File: config.mk
export PLATFORM = ihp-sg13g2
export DESIGN_NAME = ps2_rx_hist
export DESIGN_NICKNAME = d
export VERILOG_FILES = /design/src/rtl/ps2_pkg.sv /design/src/rtl/ps2_clk_filter.sv /design/src/rtl/ps2_rx_hist.sv
export SDC_FILE = /design/constraint.sdc
export NUM_CORES = 1
export LEC_CHECK = 0
export ABC_AREA = 1
export BUFFER_PORTS_ARGS = -buffer_cell sg13g2_buf_2
export CORE_MARGIN = 20
export CORE_UTILIZATION = 41
export CTS_BUF_LIST = sg13g2_buf_16
export CTS_CLUSTER_SIZE = 7
export DETAILED_ROUTE_END_ITERATION = 6
export PLACE_DENSITY = 0.62
export SLEW_MARGIN = 20
export SYNTH_ARGS = -nofsm -noshare
export SYNTH_HDL_FRONTEND = slang
export SYNTH_SLANG_ARGS = --single-unit
export TNS_END_PERCENT = 30
File: constraint.sdc
create_clock -name clk -period 1.5 [get_ports clk]
set_clock_uncertainty 0.15 [all_clocks]
set_input_delay 0.15 -clock clk [delete_from_list [all_inputs] [get_ports clk]]
set_output_delay 0.15 -clock clk [all_outputs]
set_load 0.05 [all_outputs]
File: src/rtl/ps2_pkg.sv
// Shared PS/2 receiver types and constants: FSM state encoding, frame geometry
// and the odd-parity helper used by the frame check.
package ps2_pkg;

  typedef enum logic [1:0] {
    IDLE,
    DATA,
    PARITY,
    STOP
  } ps2_state_e;

  localparam int PS2_DATA_BITS  = 8;
  localparam int PS2_FRAME_BITS = 11;

  // Parity bit that makes the data byte plus parity carry an odd number of ones
  function automatic logic oddParity(input logic [PS2_DATA_BITS-1:0] data);
    return ~^data;
  endfunction

endpackage

File: src/rtl/ps2_clk_filter.sv
// Two-flop synchroniser plus stability filter for the raw PS/2 clock pin.
// The filtered level only follows the pin after DEB_CYCLES consecutive differing samples.
module ps2_clk_filter #(
  parameter int DEB_CYCLES = 4
) (
  input  logic clk,
  input  logic rst_n,
  input  logic ps2clk_i,
  output logic filt_o
);

  localparam int CntW = (DEB_CYCLES > 2) ? $clog2(DEB_CYCLES) : 1;

  logic            sync1Q, sync2Q;
  logic            filtQ, filtD;
  logic [CntW-1:0] cntQ, cntD;

  // The idle PS/2 line is high, so every stage resets to 1 to avoid a false edge
  always_ff @(posedge clk or negedge rst_n) begin
    if (!rst_n) begin
      sync1Q <= 1'b1;
      sync2Q <= 1'b1;
      filtQ  <= 1'b1;
      cntQ   <= '0;
    end else begin
      sync1Q <= ps2clk_i;
      sync2Q <= sync1Q;
      filtQ  <= filtD;
      cntQ   <= cntD;
    end
  end

  always_comb begin
    filtD = filtQ;
    cntD  = '0;
    if (sync2Q != filtQ) begin
      if (cntQ == CntW'(DEB_CYCLES - 1)) begin
        filtD = sync2Q;
      end else begin
        cntD = cntQ + CntW'(1);
      end
    end
  end

  assign filt_o = filtQ;

endmodule

File: src/rtl/ps2_rx_hist.sv
// PS/2 keyboard receiver: deserialises 11-bit frames and keeps a history of accepted bytes.
// Define PS2_PARITY_CHECK_EN to reject frames whose odd parity does not match.
module ps2_rx_hist
  import ps2_pkg::*;
#(
  parameter int DEPTH          = 2,
  parameter int DEB_CYCLES     = 4,
  parameter int TIMEOUT_CYCLES = 50000
) (
  input  logic                 clk,
  input  logic                 rst_n,
  input  logic                 ps2clk,
  input  logic                 ps2data,
  output logic [8*DEPTH-1:0]   code,
  output logic [7:0]           byte_data,
  output logic                 byte_valid,
  output logic                 frame_err,
  output logic                 busy
);

  localparam int ToW         = $clog2(TIMEOUT_CYCLES + 1);
  localparam int DataLastIdx = PS2_FRAME_BITS - 4;

  logic                     filtClk;
  logic                     dSync1Q, dSync2Q;
  logic                     lastFiltQ, fallQ;
  ps2_state_e               stateQ, stateD;
  logic [2:0]               bitCntQ, bitCntD;
  logic [PS2_DATA_BITS-1:0] shiftQ, shiftD;
  logic [ToW-1:0]           toutQ, toutD;
  logic [8*DEPTH-1:0]       codeQ, codeShifted;
  logic [7:0]               byteQ;
  logic                     validQ, errQ;
  logic                     acceptD, rejectD, timeoutD, frameOk;

  ps2_clk_filter #(
    .DEB_CYCLES(DEB_CYCLES)
  ) uClkFilter (
    .clk     (clk),
    .rst_n   (rst_n),
    .ps2clk_i(ps2clk),
    .filt_o  (filtClk)
  );

  always_ff @(posedge clk or negedge rst_n) begin
    if (!rst_n) begin
      dSync1Q   <= 1'b1;
      dSync2Q   <= 1'b1;
      lastFiltQ <= 1'b1;
      fallQ     <= 1'b0;
    end else begin
      dSync1Q   <= ps2data;
      dSync2Q   <= dSync1Q;
      lastFiltQ <= filtClk;
      fallQ     <= lastFiltQ & ~filtClk;
    end
  end

  always_ff @(posedge clk or negedge rst_n) begin
    if (!rst_n) stateQ <= IDLE;
    else        stateQ <= stateD;
  end

  // A fall in the same cycle as the timeout wins, so timeoutD already excludes it
  always_comb begin
    stateD = stateQ;
    unique case (stateQ)
      IDLE:    if (fallQ && !dSync2Q) stateD = DATA;
      DATA:    if (fallQ && bitCntQ == 3'(DataLastIdx)) stateD = PARITY;
      PARITY:  if (fallQ) stateD = STOP;
      STOP:    if (fallQ) stateD = IDLE;
      default: stateD = IDLE;
    endcase
    if (timeoutD) stateD = IDLE;
  end

`ifdef PS2_PARITY_CHECK_EN
  logic parityQ;

  always_ff @(posedge clk or negedge rst_n) begin
    if (!rst_n)                         parityQ <= 1'b0;
    else if (fallQ && stateQ == PARITY) parityQ <= dSync2Q;
  end

  assign frameOk = dSync2Q && (parityQ == oddParity(shiftQ));
`else
  assign frameOk = dSync2Q;
`endif

  always_comb begin
    timeoutD = (stateQ != IDLE) && !fallQ && (toutQ == ToW'(TIMEOUT_CYCLES));
    acceptD  = 1'b0;
    rejectD  = 1'b0;
    if (stateQ == STOP && fallQ) begin
      acceptD = frameOk;
      rejectD = !frameOk;
    end
  end

  always_comb begin
    shiftD  = shiftQ;
    bitCntD = bitCntQ;
    if (stateQ == IDLE || fallQ || timeoutD) toutD = '0;
    else                                     toutD = toutQ + ToW'(1);
    if (fallQ) begin
      unique case (stateQ)
        IDLE: begin
          if (!dSync2Q) begin
            shiftD  = '0;
            bitCntD = '0;
          end
        end
        DATA: begin
          shiftD  = {dSync2Q, shiftQ[PS2_DATA_BITS-1:1]};
          bitCntD = bitCntQ + 3'd1;
        end
        default: ;
      endcase
    end
  end

  always_ff @(posedge clk or negedge rst_n) begin
    if (!rst_n) begin
      shiftQ  <= '0;
      bitCntQ <= '0;
      toutQ   <= '0;
    end else begin
      shiftQ  <= shiftD;
      bitCntQ <= bitCntD;
      toutQ   <= toutD;
    end
  end

  if (DEPTH == 1) begin : gHistOne
    assign codeShifted = shiftQ;
  end else begin : gHistMany
    assign codeShifted = {codeQ[8*DEPTH-9:0], shiftQ};
  end

  always_ff @(posedge clk or negedge rst_n) begin
    if (!rst_n) begin
      codeQ  <= '0;
      byteQ  <= '0;
      validQ <= 1'b0;
      errQ   <= 1'b0;
    end else begin
      if (acceptD) begin
        codeQ <= codeShifted;
        byteQ <= shiftQ;
      end
      validQ <= acceptD;
      errQ   <= rejectD | timeoutD;
    end
  end

  assign code       = codeQ;
  assign byte_data  = byteQ;
  assign byte_valid = validQ;
  assign frame_err  = errQ;
  assign busy       = (stateQ != IDLE);

endmodule

File: ihp-sg13g2_excerpts/config.mk
# Some lines of ihp-sg13g2/config.mk
# A value set with ?= is a default, which the design's own settings replace.
export DONT_USE_CELLS += \
sg13g2_lgcp_1 \
sg13g2_sighold \
sg13g2_slgcp_1 \
sg13g2_dfrbp_2
export MIN_ROUTING_LAYER    ?= Metal2
export MAX_ROUTING_LAYER    ?= Metal5
File: ihp-sg13g2_excerpts/tech.lef
# Some lines of ihp-sg13g2/lef/sg13g2_tech.lef
LAYER Metal2
  TYPE ROUTING ;
  DIRECTION VERTICAL ;
  PITCH 0.48 ;
  WIDTH 0.20 ;
END Metal2
LAYER Metal3
  TYPE ROUTING ;
  DIRECTION HORIZONTAL ;
  PITCH 0.42 ;
  WIDTH 0.20 ;
END Metal3
LAYER Metal4
  TYPE ROUTING ;
  DIRECTION VERTICAL ;
  PITCH 0.48 ;
  WIDTH 0.20 ;
END Metal4
LAYER Metal5
  TYPE ROUTING ;
  DIRECTION HORIZONTAL ;
  PITCH 0.42 ;
  WIDTH 0.20 ;
END Metal5
# Some lines of ihp-sg13g2/lef/sg13g2_stdcell.lef
SITE CoreSite
  CLASS CORE ;
  SIZE 0.48 BY 3.78 ;
END CoreSite
File: ihp-sg13g2_excerpts/setRC.tcl
# Some lines of ihp-sg13g2/setRC.tcl
# Resistance in kohm and capacitance in pF, per um of wire. Final timing uses extracted values instead.
set_layer_rc -layer Metal2 -resistance 2.53519E-03 -capacitance 1.69121E-04
set_layer_rc -layer Metal3 -resistance 1.54329E-03 -capacitance 1.82832E-04
set_layer_rc -layer Metal4 -resistance 6.31424E-04 -capacitance 1.66454E-04
set_layer_rc -layer Metal5 -resistance 6.84051E-04 -capacitance 8.57431E-05
set_wire_rc -signal -resistance 2.07259E-03 -capacitance 1.73072E-04
set_wire_rc -clock -resistance 2.48603E-03 -capacitance 1.44812E-04
File: ihp-sg13g2_excerpts/cells.lib
/* Parts of the Liberty data used for synthesis and timing (excerpt, values as in the source). It
   holds, for a selection of cell families, the type with the most total area after synthesis (run
   1). It also covers part of the worst setup path after synthesis (run 1). Delay tables are given
   for some arcs of that path, cut to the rows and columns near its slews and loads. The other
   tables are samples, cut to their first index points. Everything else is left out. */
/* ihp-sg13g2/lib/sg13g2_stdcell_typ_1p20V_25C.lib */
library (sg13g2_stdcell_typ_1p20V_25C) {
  delay_model : table_lookup;
  capacitive_load_unit (1,pf);
  leakage_power_unit : "1pW";
  time_unit : "1ns";
  voltage_unit : "1V";
  nom_temperature : 25;
  nom_voltage : 1.2;
  operating_conditions (sg13g2_stdcell_typ_1p20V_25C) {
    process : 1;
    temperature : 25;
    voltage : 1.2;
  }
  lu_table_template (TIMING_DELAY_7x7ds1) {
    variable_1 : input_net_transition;
    variable_2 : total_output_net_capacitance;
  }
  power_lut_template (passive_POWER_7x1ds1) {
    variable_1 : input_transition_time;
  }
  cell (sg13g2_dfrbpq_1) {
    area : 48.9888;
    cell_leakage_power : 510.516;
    pin (Q) {
      direction : "output";
      function : "IQ";
      timing () {
        related_pin : "CLK";
        timing_sense : non_unate;
        timing_type : rising_edge;
        cell_rise (TIMING_DELAY_7x7ds1) {
          index_1 ("0.0186, 0.0966");
          index_2 ("0.001, 0.0234, 0.039");
          values ( \
            "0.156312, 0.221556, 0.264872", \
            "0.193883, 0.259702, 0.303134" \
          );
        }
      }
    }
    pin (CLK) {
      direction : "input";
      capacitance : 0.00276968;
      internal_power () {
        rise_power (passive_POWER_7x1ds1) {
          index_1 ("0.0186, 0.0966, 0.174");
          values ( \
            "0.0110468, 0.0106605, 0.0106869" \
          );
        }
      }
    }
    pin (D) {
      direction : "input";
      capacitance : 0.00141962;
    }
    pin (RESET_B) {
      direction : "input";
      capacitance : 0.00508666;
    }
    ff (IQ,IQN) {
      clear : "RESET_B'";
      clocked_on : "CLK";
      next_state : "D";
    }
  }
  cell (sg13g2_nand2_1) {
    area : 7.2576;
    cell_leakage_power : 81.2456;
    pin (Y) {
      direction : "output";
      function : "!(A*B)";
    }
    pin (A) {
      direction : "input";
      capacitance : 0.00288593;
    }
    pin (B) {
      direction : "input";
      capacitance : 0.00297812;
    }
  }
  cell (sg13g2_nand2_2) {
    area : 10.8864;
    pin (Y) {
      direction : "output";
      function : "!(A*B)";
      timing () {
        related_pin : "A";
        timing_sense : negative_unate;
        timing_type : combinational;
        cell_fall (TIMING_DELAY_7x7ds1) {
          index_1 ("0.0186, 0.0966, 0.174");
          index_2 ("0.001, 0.0468");
          values ( \
            "0.027759, 0.128487", \
            "0.0486642, 0.169885", \
            "0.0604594, 0.205843" \
          );
        }
      }
    }
    pin (A) {
      direction : "input";
      capacitance : 0.00559162;
    }
    pin (B) {
      direction : "input";
      capacitance : 0.00571313;
    }
  }
  cell (sg13g2_nand2b_2) {
    area : 14.5152;
    pin (Y) {
      direction : "output";
      function : "!(!A_N*B)";
      timing () {
        related_pin : "B";
        timing_sense : negative_unate;
        timing_type : combinational;
        cell_rise (TIMING_DELAY_7x7ds1) {
          index_1 ("0.0186, 0.0966");
          index_2 ("0.001, 0.0468");
          values ( \
            "0.0202435, 0.0865096", \
            "0.0386663, 0.129232" \
          );
        }
      }
    }
    pin (A_N) {
      direction : "input";
      capacitance : 0.00219968;
    }
    pin (B) {
      direction : "input";
      capacitance : 0.00561566;
    }
  }
  cell (sg13g2_nand3_1) {
    area : 9.072;
    pin (Y) {
      direction : "output";
      function : "!(A*B*C)";
      timing () {
        related_pin : "A";
        timing_sense : negative_unate;
        timing_type : combinational;
        cell_fall (TIMING_DELAY_7x7ds1) {
          index_1 ("0.0966, 0.174, 0.3294");
          index_2 ("0.001, 0.0234");
          values ( \
            "0.0694206, 0.217081", \
            "0.0856332, 0.252329", \
            "0.108146, 0.311207" \
          );
        }
      }
    }
    pin (A) {
      direction : "input";
      capacitance : 0.00287977;
    }
    pin (B) {
      direction : "input";
      capacitance : 0.00300949;
    }
    pin (C) {
      direction : "input";
      capacitance : 0.00297917;
    }
  }
  cell (sg13g2_nand4_1) {
    area : 10.8864;
    pin (Y) {
      direction : "output";
      function : "!(A*B*C*D)";
      timing () {
        related_pin : "A";
        timing_sense : negative_unate;
        timing_type : combinational;
        cell_fall (TIMING_DELAY_7x7ds1) {
          index_1 ("0.0966, 0.174");
          index_2 ("0.001, 0.0234");
          values ( \
            "0.0832838, 0.269501", \
            "0.101703, 0.302745" \
          );
        }
      }
    }
    pin (A) {
      direction : "input";
      capacitance : 0.00287103;
    }
    pin (B) {
      direction : "input";
      capacitance : 0.00301034;
    }
    pin (C) {
      direction : "input";
      capacitance : 0.00302907;
    }
    pin (D) {
      direction : "input";
      capacitance : 0.00299934;
    }
  }
  cell (sg13g2_nor2_1) {
    area : 7.2576;
    cell_leakage_power : 82.9235;
    pin (Y) {
      direction : "output";
      function : "!(A+B)";
    }
    pin (A) {
      direction : "input";
      capacitance : 0.00304068;
    }
    pin (B) {
      direction : "input";
      capacitance : 0.00291906;
    }
  }
  cell (sg13g2_nor2b_2) {
    area : 12.7008;
    pin (Y) {
      direction : "output";
      function : "!(A+!B_N)";
      timing () {
        related_pin : "B_N";
        timing_sense : positive_unate;
        timing_type : combinational;
        cell_rise (TIMING_DELAY_7x7ds1) {
          index_1 ("0.0186, 0.0966, 0.174");
          index_2 ("0.001, 0.0468");
          values ( \
            "0.0785573, 0.213982", \
            "0.116584, 0.252127", \
            "0.14183, 0.278166" \
          );
        }
      }
    }
    pin (A) {
      direction : "input";
      capacitance : 0.00567165;
    }
    pin (B_N) {
      direction : "input";
      capacitance : 0.00268047;
    }
  }
  cell (sg13g2_nor3_2) {
    area : 16.3296;
    pin (Y) {
      direction : "output";
      function : "!(A+B+C)";
      timing () {
        related_pin : "C";
        timing_sense : negative_unate;
        timing_type : combinational;
        cell_rise (TIMING_DELAY_7x7ds1) {
          index_1 ("0.0186, 0.0966, 0.174");
          index_2 ("0.001, 0.0468");
          values ( \
            "0.0462979, 0.253526", \
            "0.0695274, 0.282839", \
            "0.0837911, 0.313448" \
          );
        }
      }
    }
    pin (A) {
      direction : "input";
      capacitance : 0.00575969;
    }
    pin (B) {
      direction : "input";
      capacitance : 0.0057518;
    }
    pin (C) {
      direction : "input";
      capacitance : 0.00557185;
    }
  }
}
# The excerpt's cells in the synthesized netlist (run 1)
[synth_cell_usage] cell_type="dfrbpq_1" n=56 total_area_um2=2743.4
[synth_cell_usage] cell_type="nand2_1" n=31 total_area_um2=225.0
[synth_cell_usage] cell_type="nor2_1" n=30 total_area_um2=217.7
[synth_cell_usage] cell_type="nor3_2" n=3 total_area_um2=49.0
[synth_cell_usage] cell_type="nand4_1" n=3 total_area_um2=32.7
[synth_cell_usage] cell_type="nand3_1" n=3 total_area_um2=27.2
[synth_cell_usage] cell_type="nand2_2" n=2 total_area_um2=21.8
[synth_cell_usage] cell_type="nand2b_2" n=1 total_area_um2=14.5
[synth_cell_usage] cell_type="nor2b_2" n=1 total_area_um2=12.7
[synth_cell_usage] cell_type="other types (14)" n=103 total_area_um2=898.1
[synth_cell_usage] cell_type="total" n=233 total_area_um2=4242.0

# Cell delays on the worst setup path before layout (run 1)
# No wires, ideal clock.
[synth_path_start] path_kind="flip-flop to flip-flop" launch_clk_at_ns=0.0000
[synth_arcs] cell_type="dfrbpq_1" arc="CLK to Q" edge_in_out="rise to rise" input_transition_ns=0.0000 output_load_pF=0.0117 cell_delay_ns=0.1785
[synth_arcs] cell_type="nand2_2" arc="A to Y" edge_in_out="rise to fall" input_transition_ns=0.0583 output_load_pF=0.0111 cell_delay_ns=0.0628
[synth_arcs] cell_type="nor3_2" arc="C to Y" edge_in_out="fall to rise" input_transition_ns=0.0514 output_load_pF=0.0118 cell_delay_ns=0.1055
[synth_arcs] cell_type="nand4_1" arc="A to Y" edge_in_out="rise to fall" input_transition_ns=0.1132 output_load_pF=0.0111 cell_delay_ns=0.1723
[synth_arcs] cell_type="nor3_2" arc="C to Y" edge_in_out="fall to rise" input_transition_ns=0.1647 output_load_pF=0.0118 cell_delay_ns=0.1358
[synth_arcs] cell_type="nand3_1" arc="A to Y" edge_in_out="rise to fall" input_transition_ns=0.1285 output_load_pF=0.0111 cell_delay_ns=0.1460
[synth_arcs] cell_type="nor3_2" arc="C to Y" edge_in_out="fall to rise" input_transition_ns=0.1278 output_load_pF=0.0151 cell_delay_ns=0.1432
[synth_arcs] cell_type="nand2_2" arc="A to Y" edge_in_out="rise to fall" input_transition_ns=0.1426 output_load_pF=0.0078 cell_delay_ns=0.0757
[synth_arcs] cell_type="nand2b_2" arc="B to Y" edge_in_out="fall to rise" input_transition_ns=0.0562 output_load_pF=0.0027 cell_delay_ns=0.0321
[synth_arcs] cell_type="nor2b_2" arc="B_N to Y" edge_in_out="rise to rise" input_transition_ns=0.0248 output_load_pF=0.0014 cell_delay_ns=0.0828
[synth_path_end] arrival_time_ns=1.1346 required_time_ns=1.2308 slack_ns=0.0962

==> flow_summary.ini, run 1 <==
[run_status]
outcome = finished clean

[logic_synthesis]
netlist.top_cell.by_area = sg13g2_dfrbpq_1
synthTopCellsByArea = sg13g2_dfrbpq_1, sg13g2_nand2_1, sg13g2_nor2_1
yosysWarnings = 1
ys_top_cells_by_count = sg13g2_dfrbpq_1, sg13g2_inv_1, sg13g2_nand2_1
ys_dominant_reg_cell = sg13g2_dfrbpq_1
yosysMostFrequentCell = sg13g2_dfrbpq_1
portion_of_synthesized_cell_area_occupied_by_the_leading_cell_type_pct = 64.7
post_synth_num_cell_types = 23
postSynthRegisterBits = 56
synthesis.area_per_instance_um2 = 18.2
postSynthNetCount = 237
syn_inst = 233
synth-seq-area-share_pct = 64.7
synthesis.area_um2 = 4240

[clock_tree]
clock_tree.htree_level_count = 3
ctsLongestPathBuffers = 2
cts.clk_slew.worst_paths_ns = 0.02
cts.sink_count = 56
clock-root-buffer = sg13g2_buf_16
clock_latency_ns = 0.16
cts_tree = built
postCtsSetupRepairBufs = 0
cts-buffers-inserted = 9

[timing]
hold_slack_ns = 0.0404
final_number_of_hold_violating_endpoints = 0
period_utilization_pct = 94.7
unrepaired_setup_endpoints_after_global_routing = yes
achievable-frequency_ghz = 0.704
setup_viol = 0
slew_viol_final = 0
max_slew_margin_pct = 87.9
fanout_violations = 0
tightest_slew_ns = 0.303
final.min_clock_period_ns = 1.42
setup_tns_ns = 0

[drt]
dr_wl_metal3_um = 2910
detail_route.wirelength.metal2_um = 3030
wirelength_um = 5980
post-route-drc-count = 0
via_per_inst = 5.64
detailroute.wirelength.metal4_um = 36
route.vias.total = 1584
number_of_detailed_routing_iterations_run_before_antenna_repair = 4
top_layer_used = Metal4
wl_per_cell_um = 21.3
count_of_nets_left_with_antenna_violations_after_detail_routing = 0
initial_detailed_routing_violation_count = 91

[worst_setup_path]
timing.rr.start = toutQ[0]$_DFF_PN0_
critPathArrivalTime_ns = 1.31
crit_start = toutQ[0]$_DFF_PN0_
timing.setup.critical_path_class = reg2reg
worst_setup_path_end_kind = register
critical_path_peak_fanout = 4
data_required_critical_path_ns = 1.39
cp-start-kind = register

[placement]
placed_cells = 270
globalplace.congestion = 0.479
place.detailed.hpwl_um = 4710
port_buffers = 30
detailed_place.area_um2 = 4580

[pwr]
cellLeakagePower_nw = 339
power_per_cell_area_nw_per_um2 = 854
power.total_mw = 4.29
vdd.ir_drop.worst_mv = 51.5

[floorplanning]
die_w_um = 142
die-height_um = 142
num_rows = 26
start_util_pct = 42.6
taps = 0
dieArea_um2 = 20100
floorplan.core_area_um2 = 9950
num_io_pins = 31

[global_route]
maximum_number_of_pins_on_one_net_before_global_route_repair = 9
grt_use_total_pct = 4.34
first_pass_grt_wire_length_um = 9750
grt_antenna_before_repair = 0
globalRoute.totalOverflow = 0
first_global_vias = 1707

[finish]
finish.net_count = 287
final_layout_size_suffix_gt1_share_pct = 19.2
sequential_area_um2 = 2750
design_area_um2 = 5020
diodes = 0
final.fill_count = 555
multiInputGateArea_um2 = 1220
layoutNonFillerInstCount = 281
area_delta_synth_final_pct = 18.4

[worst_hold_path]
origin_of_the_worst_min_delay_path = uClkFilter.sync1Q$_DFF_PN1_
holdCritPathClass = reg2reg

[run]
max_cap_viols = 0
## per-stage QoR
stage | util (%) | setup slack [ns]
2_1_floorplan | - | 0.0962
3_3_place_gp | 46.0 | 0.124
3_5_place_dp | 46.0 | 0.0699
4_1_cts | 50.4 | 0.0510
5_1_grt | 50.5 | -0.0459
6_report | 50.5 | 0.0801
## metal layers
metal,global-route usage (%),vias up
Metal1,-,880
Metal2,10.7,696
Metal3,7.09,8
Metal4,0,0
Metal5,0,-
## layout make-up
cell class,count,share of cell area [%]
Clock buffer,9,8.13
Multi-Input combinational cell,131,24.4
Sequential cell,56,54.7
Timing Repair Buffer,51,9.10
Inverter,34,3.72
## flip-flops by register name (all words and copies together), names as in the netlist
| signal | cells |
|---|---|
| shiftQ | 8 |
| frame_err | 1 |
| code | 16 |
| dSync2Q | 1 |
| dSync1Q | 1 |
| toutQ | 16 |
| bitCntQ | 3 |
| fallQ | 1 |
| uClkFilter.cntQ | 2 |
| uClkFilter.sync1Q | 1 |
| byte_valid | 1 |
| lastFiltQ | 1 |
| uClkFilter.filt_o | 1 |
| stateQ | 2 |
| uClkFilter.sync2Q | 1 |
## worst max-delay path: stages, from the launching register on
cell	delay, ns
sg13g2_dfrbpq_2	0.19
sg13g2_nand2_2	0.07
sg13g2_nor3_2	0.12
sg13g2_nand4_1	0.17
sg13g2_nor3_2	0.11
sg13g2_nand3_1	0.13
sg13g2_nor3_2	0.16
sg13g2_nand2_2	0.09
sg13g2_nand2b_2	0.03
sg13g2_nor2b_2	0.09
## cell families after synthesis
group | count (synthesis) | synth area share, %
DFF | 56 | 64.7
buffers and inverters | 46 | 6.46
and+or+nand+nor | 95 | 18.8
AOI/OAI and AO/OA | 25 | 5.47
muxes | 10 | 4.28
xor gates and xnor gates | 1 | 0.342
## power breakdown
group / internal, mW / total [mW] / switching [mW]
clock network: 0.871 / 1.26 / 0.388
registers: 2.34 / 2.43 / 0.0862
logic: 0.201 / 0.604 / 0.403
total: 3.41 / 4.29 / 0.877
## cells in the final DEF (no fill, tap or decap)
master / netlist / layout
sg13g2_dfrbpq_1: 56 / 54
sg13g2_buf_2: 0 / 34
sg13g2_inv_1: 33 / 33
sg13g2_nand2_1: 31 / 31
sg13g2_nor2_1: 30 / 30
sg13g2_o21ai_1: 19 / 19
sg13g2_nor3_1: 16 / 16
sg13g2_buf_1: 12 / 14
sg13g2_mux2_1: 10 / 10
sg13g2_buf_16: 0 / 9
sg13g2_a21oi_1: 4 / 4
sg13g2_nor3_2: 3 / 3
sg13g2_nand4_1: 3 / 3
sg13g2_nand3_1: 3 / 3
sg13g2_nand2_2: 2 / 2
sg13g2_nor2b_1: 2 / 2
sg13g2_dlygate4sd3_1: 0 / 2
sg13g2_dfrbpq_2: 0 / 2
sg13g2_xnor2_1: 1 / 1
sg13g2_inv_2: 1 / 1
sg13g2_nand3b_1: 1 / 1
sg13g2_nor4_1: 1 / 1
sg13g2_and2_1: 1 / 1
sg13g2_a21o_1: 1 / 1
sg13g2_nand2b_2: 1 / 1
sg13g2_nor2b_2: 1 / 1
sg13g2_a22oi_1: 1 / 1
sg13g2_buf_4: 0 / 1
## final timing paths
check / end / slack, ns / depth (start not counted)
max in group asynchronous: uClkFilter.cntQ[1]$_DFF_PN0_ / 0.69 / 3
min in group asynchronous: toutQ[3]$_DFF_PN0_ / 0.08 / 1
hold / removal: uClkFilter.sync2Q$_DFF_PN1_ / 0.04 / 0
setup / recovery: toutQ[15]$_DFF_PN0_ / 0.08 / 9
setup reg to reg: toutQ[15]$_DFF_PN0_ / 0.08 / 9
hold reg to reg: uClkFilter.sync2Q$_DFF_PN1_ / 0.04 / 0
## timing repair
item                                   CTS  global route
gates resized for setup                  0             2
endpoints found under the hold margin    2             0
setup endpoints to repair                0             3
hold buffers                             2             0
Power figures use the tool's default switching activity.
==> run 2: changes to the inputs <==
ABC_AREA = unset   (was 1)
==> run 2 against run 1 <==
Effect of this change: total power grew 0.63%; synthesized cell count is 9.4% lower; sequential power up 2%; fmax is 9.7% higher; sequential share of layout area decreased by 1.8 points; critical path type unchanged; largest power group unchanged.
==> flow_summary.ini, run 2 <==
[timing]
setup_viol = 0
final.min_clock_period_ns = 1.29
period_utilization_pct = 86.3
slew_viol_final = 0
fanout_violations = 0
final_number_of_hold_violating_endpoints = 0
unrepaired_setup_endpoints_after_global_routing = no
tightest_slew_ns = 0.273
setup_tns_ns = 0
max_slew_margin_pct = 89.1
achievable-frequency_ghz = 0.773

[global_route]
grt_use_total_pct = 4.24
globalRoute.totalOverflow = 0
first_pass_grt_wire_length_um = 10000
maximum_number_of_pins_on_one_net_before_global_route_repair = 9
grt_antenna_before_repair = 0
globalRoutemetal2Util_pct = 10.1
top_usage_layer = Metal2
first_global_vias = 1661
grt.metal4_usage_pct = 0
use_metal3_pct = 7.14

[worst_setup_path]
worstPathCellList = nand4_1 > buf_2 > nor3_1 > xnor2_1 > nor2_2
crit_path_slowest_cell = sg13g2_nand4_1
critical-path-max-stage-delay_ns = 0.27
critical_path_peak_fanout = 8
critPathArrivalTime_ns = 1.19
timing.rr.start = toutQ[0]$_DFF_PN0_
cp-start-kind = register
critPathTopFamily = simple AND/OR/NAND/NOR gates
timing.reg2reg.setup_slack_ns = 0.21
endpoint_of_the_lowest_slack_register_to_register_path = toutQ[12]$_DFF_PN0_
reg2reg_depth = 5
timing.setup.critical_path_class = reg2reg
worst-path-buf-inv = 1
worst_setup_path_end_kind = register
data_required_critical_path_ns = 1.39

[clock_tree]
cts.sink_count = 56
clock_tree.htree_level_count = 3
clock_latency_ns = 0.16
cts-buffers-inserted = 9
clock-root-buffer = sg13g2_buf_16
ctsLongestPathBuffers = 2
cts_tree = built
cts.clk_slew.worst_paths_ns = 0.02

[finish]
final_core_util_pct = 48.6
finish.net_count = 266
area_delta_synth_final_pct = 14.7
commonest_cells_after_routing_fill_and_taps_aside = sg13g2_dfrbpq_1, sg13g2_buf_2, sg13g2_buf_1
diodes = 0
final.fill_count = 616
final_layout_size_suffix_gt1_share_pct = 25.4
layout.cells.most_common = sg13g2_dfrbpq_1

[drt]
post-route-drc-count = 0
route.vias.total = 1504
via_per_inst = 5.78
initial_detailed_routing_violation_count = 69
count_of_nets_left_with_antenna_violations_after_detail_routing = 0
wirelength_um = 6070
wl_per_cell_um = 23.4
number_of_detailed_routing_iterations_run_before_antenna_repair = 4

[pwr]
cellLeakagePower_nw = 373
power_per_cell_area_nw_per_um2 = 833
vdd.ir_drop.worst_mv = 7.02

[floorplanning]
taps = 0
num_io_pins = 31
start_util_pct = 42.3
floorplan.core_area_um2 = 10700
num_rows = 27
dieArea_um2 = 21000
die-height_um = 145
die_w_um = 145

[logic_synthesis]
syn_inst = 211
postSynthRegisterBits = 56
yosysMostFrequentCell = sg13g2_dfrbpq_1
netlist.top_cell.by_area = sg13g2_dfrbpq_1
synthesis.area_um2 = 4520
synthesis.area_per_instance_um2 = 21.4
postSynthNetCount = 215
portion_of_synthesized_cell_area_occupied_by_the_leading_cell_type_pct = 60.7
post_synth_num_cell_types = 31
yosysWarnings = 1
synthTopCellsByArea = sg13g2_dfrbpq_1, sg13g2_xnor2_1, sg13g2_mux2_1
ys_dominant_reg_cell = sg13g2_dfrbpq_1
synth-seq-area-share_pct = 60.7
ys_top_cells_by_count = sg13g2_dfrbpq_1, sg13g2_inv_1, sg13g2_nor2_1, sg13g2_xnor2_1, sg13g2_mux2_1

[run_status]
outcome = finished clean

[placement]
globalplace.congestion = 0.529
port_buffers = 30
place.detailed.hpwl_um = 4640

[worst_hold_path]
holdPathEnd = dSync2Q$_DFF_PN1_
holdCritPathClass = reg2reg
origin_of_the_worst_min_delay_path = dSync1Q$_DFF_PN1_
holdPathStages = 0

[run]
max_cap_viols = 0
## run 2: routing by layer
layer	vias up	part of all wire, %	wire (µm)
Metal5	-	0	0
Metal4	0	0.25	15
Metal3	8	47	2830
Metal2	642	53	3220
Metal1	854	-	-
## run 2: area by class of cell
class,count,area (µm²),share of cell area [%]
repair buffers,54,474,9.13
inverters,16,99.8,1.92
multi-input cells,125,1460,28.2
flip-flops and latches,56,2740,52.9
clock buffers,9,408,7.87
## run 2: what timing repair did
action | in CTS | in global routing
setup buffers | 0 | 0
endpoints found under the hold margin | 2 | 0
hold buffers | 2 | 0
gates resized for setup | 0 | 0
## run 2: worst max-delay path by stage
stage | slack, ns | cells past startpoint | endpoint | startpoint
2_1_floorplan | 0.33 | 5 | code[10]$_DFFE_PN0P_ | stateQ[0]$_DFFE_PN0P_
3_3_place_gp | 0.25 | 5 | toutQ[14]$_DFF_PN0_ | toutQ[0]$_DFF_PN0_
3_5_place_dp | 0.21 | 5 | toutQ[14]$_DFF_PN0_ | toutQ[0]$_DFF_PN0_
4_1_cts | 0.20 | 5 | toutQ[14]$_DFF_PN0_ | toutQ[0]$_DFF_PN0_
5_1_grt | 0.05 | 5 | toutQ[12]$_DFF_PN0_ | toutQ[0]$_DFF_PN0_
6_report | 0.21 | 5 | toutQ[12]$_DFF_PN0_ | toutQ[0]$_DFF_PN0_
## run 2: where the power goes
group	internal (mW)	switching, mW	total [mW]
clock network	0.871	0.398	1.27
registers	2.34	0.129	2.47
logic	0.230	0.352	0.583
total	3.44	0.879	4.32
## run 2: cell families after synthesis
| kind of cell | Yosys count | share of synthesized area, % |
|---|---|---|
| buffers and inverters | 30 | 7.02 |
| flip-flops | 56 | 60.7 |
| AND/OR/NAND/NOR | 72 | 15.3 |
| XOR/XNOR | 17 | 5.46 |
| multiplexers | 18 | 7.50 |
| AO/OA/AOI/OAI | 18 | 4.09 |
## run 2: worst register-to-register path: stages, from the launching register on
cell and delay [ns]:
sg13g2_dfrbpq_1 0.23, sg13g2_nand4_1 0.27, sg13g2_buf_2 0.19, sg13g2_nor3_1 0.14, sg13g2_xnor2_1 0.15, sg13g2_nor2_2 0.05
## run 2: stage by stage
step | total power [mW] | setup slack, ns | hold WS (ns) | cells | area [µm²]
after detailed placement | 3.07 | 0.213 | 0.0342 | 249 | 4740
after floorplan | 3.06 | 0.331 | 0.0336 | 211 | 4520
after CTS | 4.35 | 0.203 | 0.0408 | 260 | 5190
final | 4.32 | 0.206 | 0.0403 | 260 | 5190
after global placement | 3.06 | 0.248 | 0.0345 | 249 | 4740
after global routing | 4.49 | 0.0451 | 0.0487 | 260 | 5190
==> run 3: changes to the inputs <==
CELL_PAD_IN_SITES_DETAIL_PLACEMENT = 0   (was unset)
CELL_PAD_IN_SITES_GLOBAL_PLACEMENT = 2   (was unset)
CORE_UTILIZATION = 37   (was 41)
PLACE_DENSITY = 0.75   (was 0.62)
==> run 3 against run 2 <==
Effect of this change: critical path depth unchanged; cell area decreased by 0.18%; die area increased by 7.8%; flip-flop and latch count unchanged; clock power about the same; largest cell class unchanged.
==> flow_summary.ini, run 3 (synthesis gave the netlist of run 2 again) <==
[global_route]
maximum_number_of_pins_on_one_net_before_global_route_repair = 9
globalRoute.totalOverflow = 0
first_global_vias = 1629
grt_antenna_before_repair = 0
grt_use_total_pct = 3.87
first_pass_grt_wire_length_um = 9820

[finish]
finish.net_count = 265
final_core_util_pct = 44.5
final.fill_count = 670
layout.cells.most_common = sg13g2_dfrbpq_1
diodes = 0
final_layout_size_suffix_gt1_share_pct = 25.1
commonest_cells_after_routing_fill_and_taps_aside = sg13g2_dfrbpq_1, sg13g2_buf_2, sg13g2_buf_1
area_delta_synth_final_pct = 14.5
design_area_um2 = 5180

[timing]
max_slew_margin_pct = 84.3
slew_viol_final = 0
achievable-frequency_ghz = 0.752
setup_viol = 0
hold_slack_ns = 0.0424
setup_tns_ns = 0
final.min_clock_period_ns = 1.33
final_number_of_hold_violating_endpoints = 0
unrepaired_setup_endpoints_after_global_routing = no
tightest_slew_ns = 0.393
fanout_violations = 0
period_utilization_pct = 88.6

[pwr]
vdd.ir_drop.worst_mv = 8.48
power.total_mw = 4.32
cellLeakagePower_nw = 437
power_per_cell_area_nw_per_um2 = 834

[drt]
wirelength_um = 6050
post-route-drc-count = 0
detailroute.wirelength.metal4_um = 37
dr_wl_metal3_um = 2990
via_per_inst = 5.89
detail_route.wirelength.metal2_um = 3020
number_of_detailed_routing_iterations_run_before_antenna_repair = 4
top_layer_used = Metal4
route.vias.total = 1525
initial_detailed_routing_violation_count = 62
wl_per_cell_um = 23.3
count_of_nets_left_with_antenna_violations_after_detail_routing = 0

[worst_setup_path]
timing.reg2reg.setup_slack_ns = 0.17
critical-path-max-stage-delay_ns = 0.27
worstPathCellList = or2_1 > nor4_2 > a21o_1 > buf_2 > nor2_1
cp-start-kind = register
critPathArrivalTime_ns = 1.22
timing.setup.critical_path_class = reg2reg
endpoint_of_the_lowest_slack_register_to_register_path = toutQ[5]$_DFF_PN0_
crit_path_slowest_cell = sg13g2_a21o_1
worst_setup_path_end_kind = register
reg2reg_depth = 5
timing.rr.start = toutQ[0]$_DFF_PN0_
critical_path_peak_fanout = 7
data_required_critical_path_ns = 1.39

[floorplanning]
start_util_pct = 38.9
die_w_um = 151
dieArea_um2 = 22700
num_io_pins = 31
num_rows = 28
floorplan.core_area_um2 = 11600
taps = 0
die-height_um = 151

[placement]
detailed_place.area_um2 = 4740
globalplace.congestion = 0.468
port_buffers = 30
place.detailed.hpwl_um = 4630

[worst_hold_path]
holdPathEnd = uClkFilter.sync2Q$_DFF_PN1_
holdPathStages = 0
origin_of_the_worst_min_delay_path = uClkFilter.sync1Q$_DFF_PN1_
holdCritPathClass = reg2reg

[run_status]
outcome = finished clean

[clock_tree]
ctsLongestPathBuffers = 2
cts.sink_count = 56
cts.clk_slew.worst_paths_ns = 0.02
clock_latency_ns = 0.16
postCtsSetupRepairBufs = 0
clock_tree.htree_level_count = 3
cts-buffers-inserted = 9
cts_tree = built
clock-root-buffer = sg13g2_buf_16

[run]
max_cap_viols = 0
-- run 3: cell count changes in the layout (fill, tap and decap cells not counted) --
cell          previous run  this run
sg13g2_buf_2            35        34
-- run 3: per-stage QoR --
step / std cells / setup WS (ns)
6_report: 259 / 0.171
5_1_grt: 259 / 0.0721
4_1_cts: 259 / 0.157
3_5_place_dp: 248 / 0.166
3_3_place_gp: 248 / 0.203
2_1_floorplan: 211 / 0.331
-- run 3: worst max-delay path: cells and delay by family, from the launching register on --
kind,cells,cell delay (ns)
AND/OR/NAND/NOR,3,0.39
AO/OA/AOI/OAI,1,0.27
flip-flops,1,0.22
buffers and inverters,1,0.17
-- run 3: routing by layer --
layer   vias to the layer above  global-route usage [%]
Metal1                      851                       -
Metal2                      665                    9.17
Metal3                        9                    6.60
Metal4                        0                       0
Metal5                        -                       0
-- run 3: worst max path at each step --
stage,from,end,cells after the start
floorplan,stateQ[0]$_DFFE_PN0P_,code[10]$_DFFE_PN0P_,5
global placement,toutQ[0]$_DFF_PN0_,toutQ[4]$_DFF_PN0_,5
detailed placement,toutQ[0]$_DFF_PN0_,toutQ[5]$_DFF_PN0_,5
CTS,toutQ[0]$_DFF_PN0_,toutQ[5]$_DFF_PN0_,5
global route,toutQ[7]$_DFF_PN0_,toutQ[5]$_DFF_PN0_,5
finish,toutQ[0]$_DFF_PN0_,toutQ[5]$_DFF_PN0_,5
-- run 3: cell type report --
class / instances / area (µm²) / share of cell area [%]
Inverter: 16 / 99.8 / 1.93
Clock buffer: 9 / 408 / 7.89
Sequential cell: 56 / 2740 / 53.0
Multi-Input combinational cell: 125 / 1460 / 28.2
Timing Repair Buffer: 53 / 464 / 8.97
-- run 3: timing repair --
action,4_1_cts,5_1_grt
endpoints found under the hold margin,2,0
resized for setup,0,0
hold buffers,2,0
-- run 3: power by group --
group / switching [mW] / internal [mW]
registers: 0.137 / 2.34
logic: 0.352 / 0.233
clock network: 0.388 / 0.871
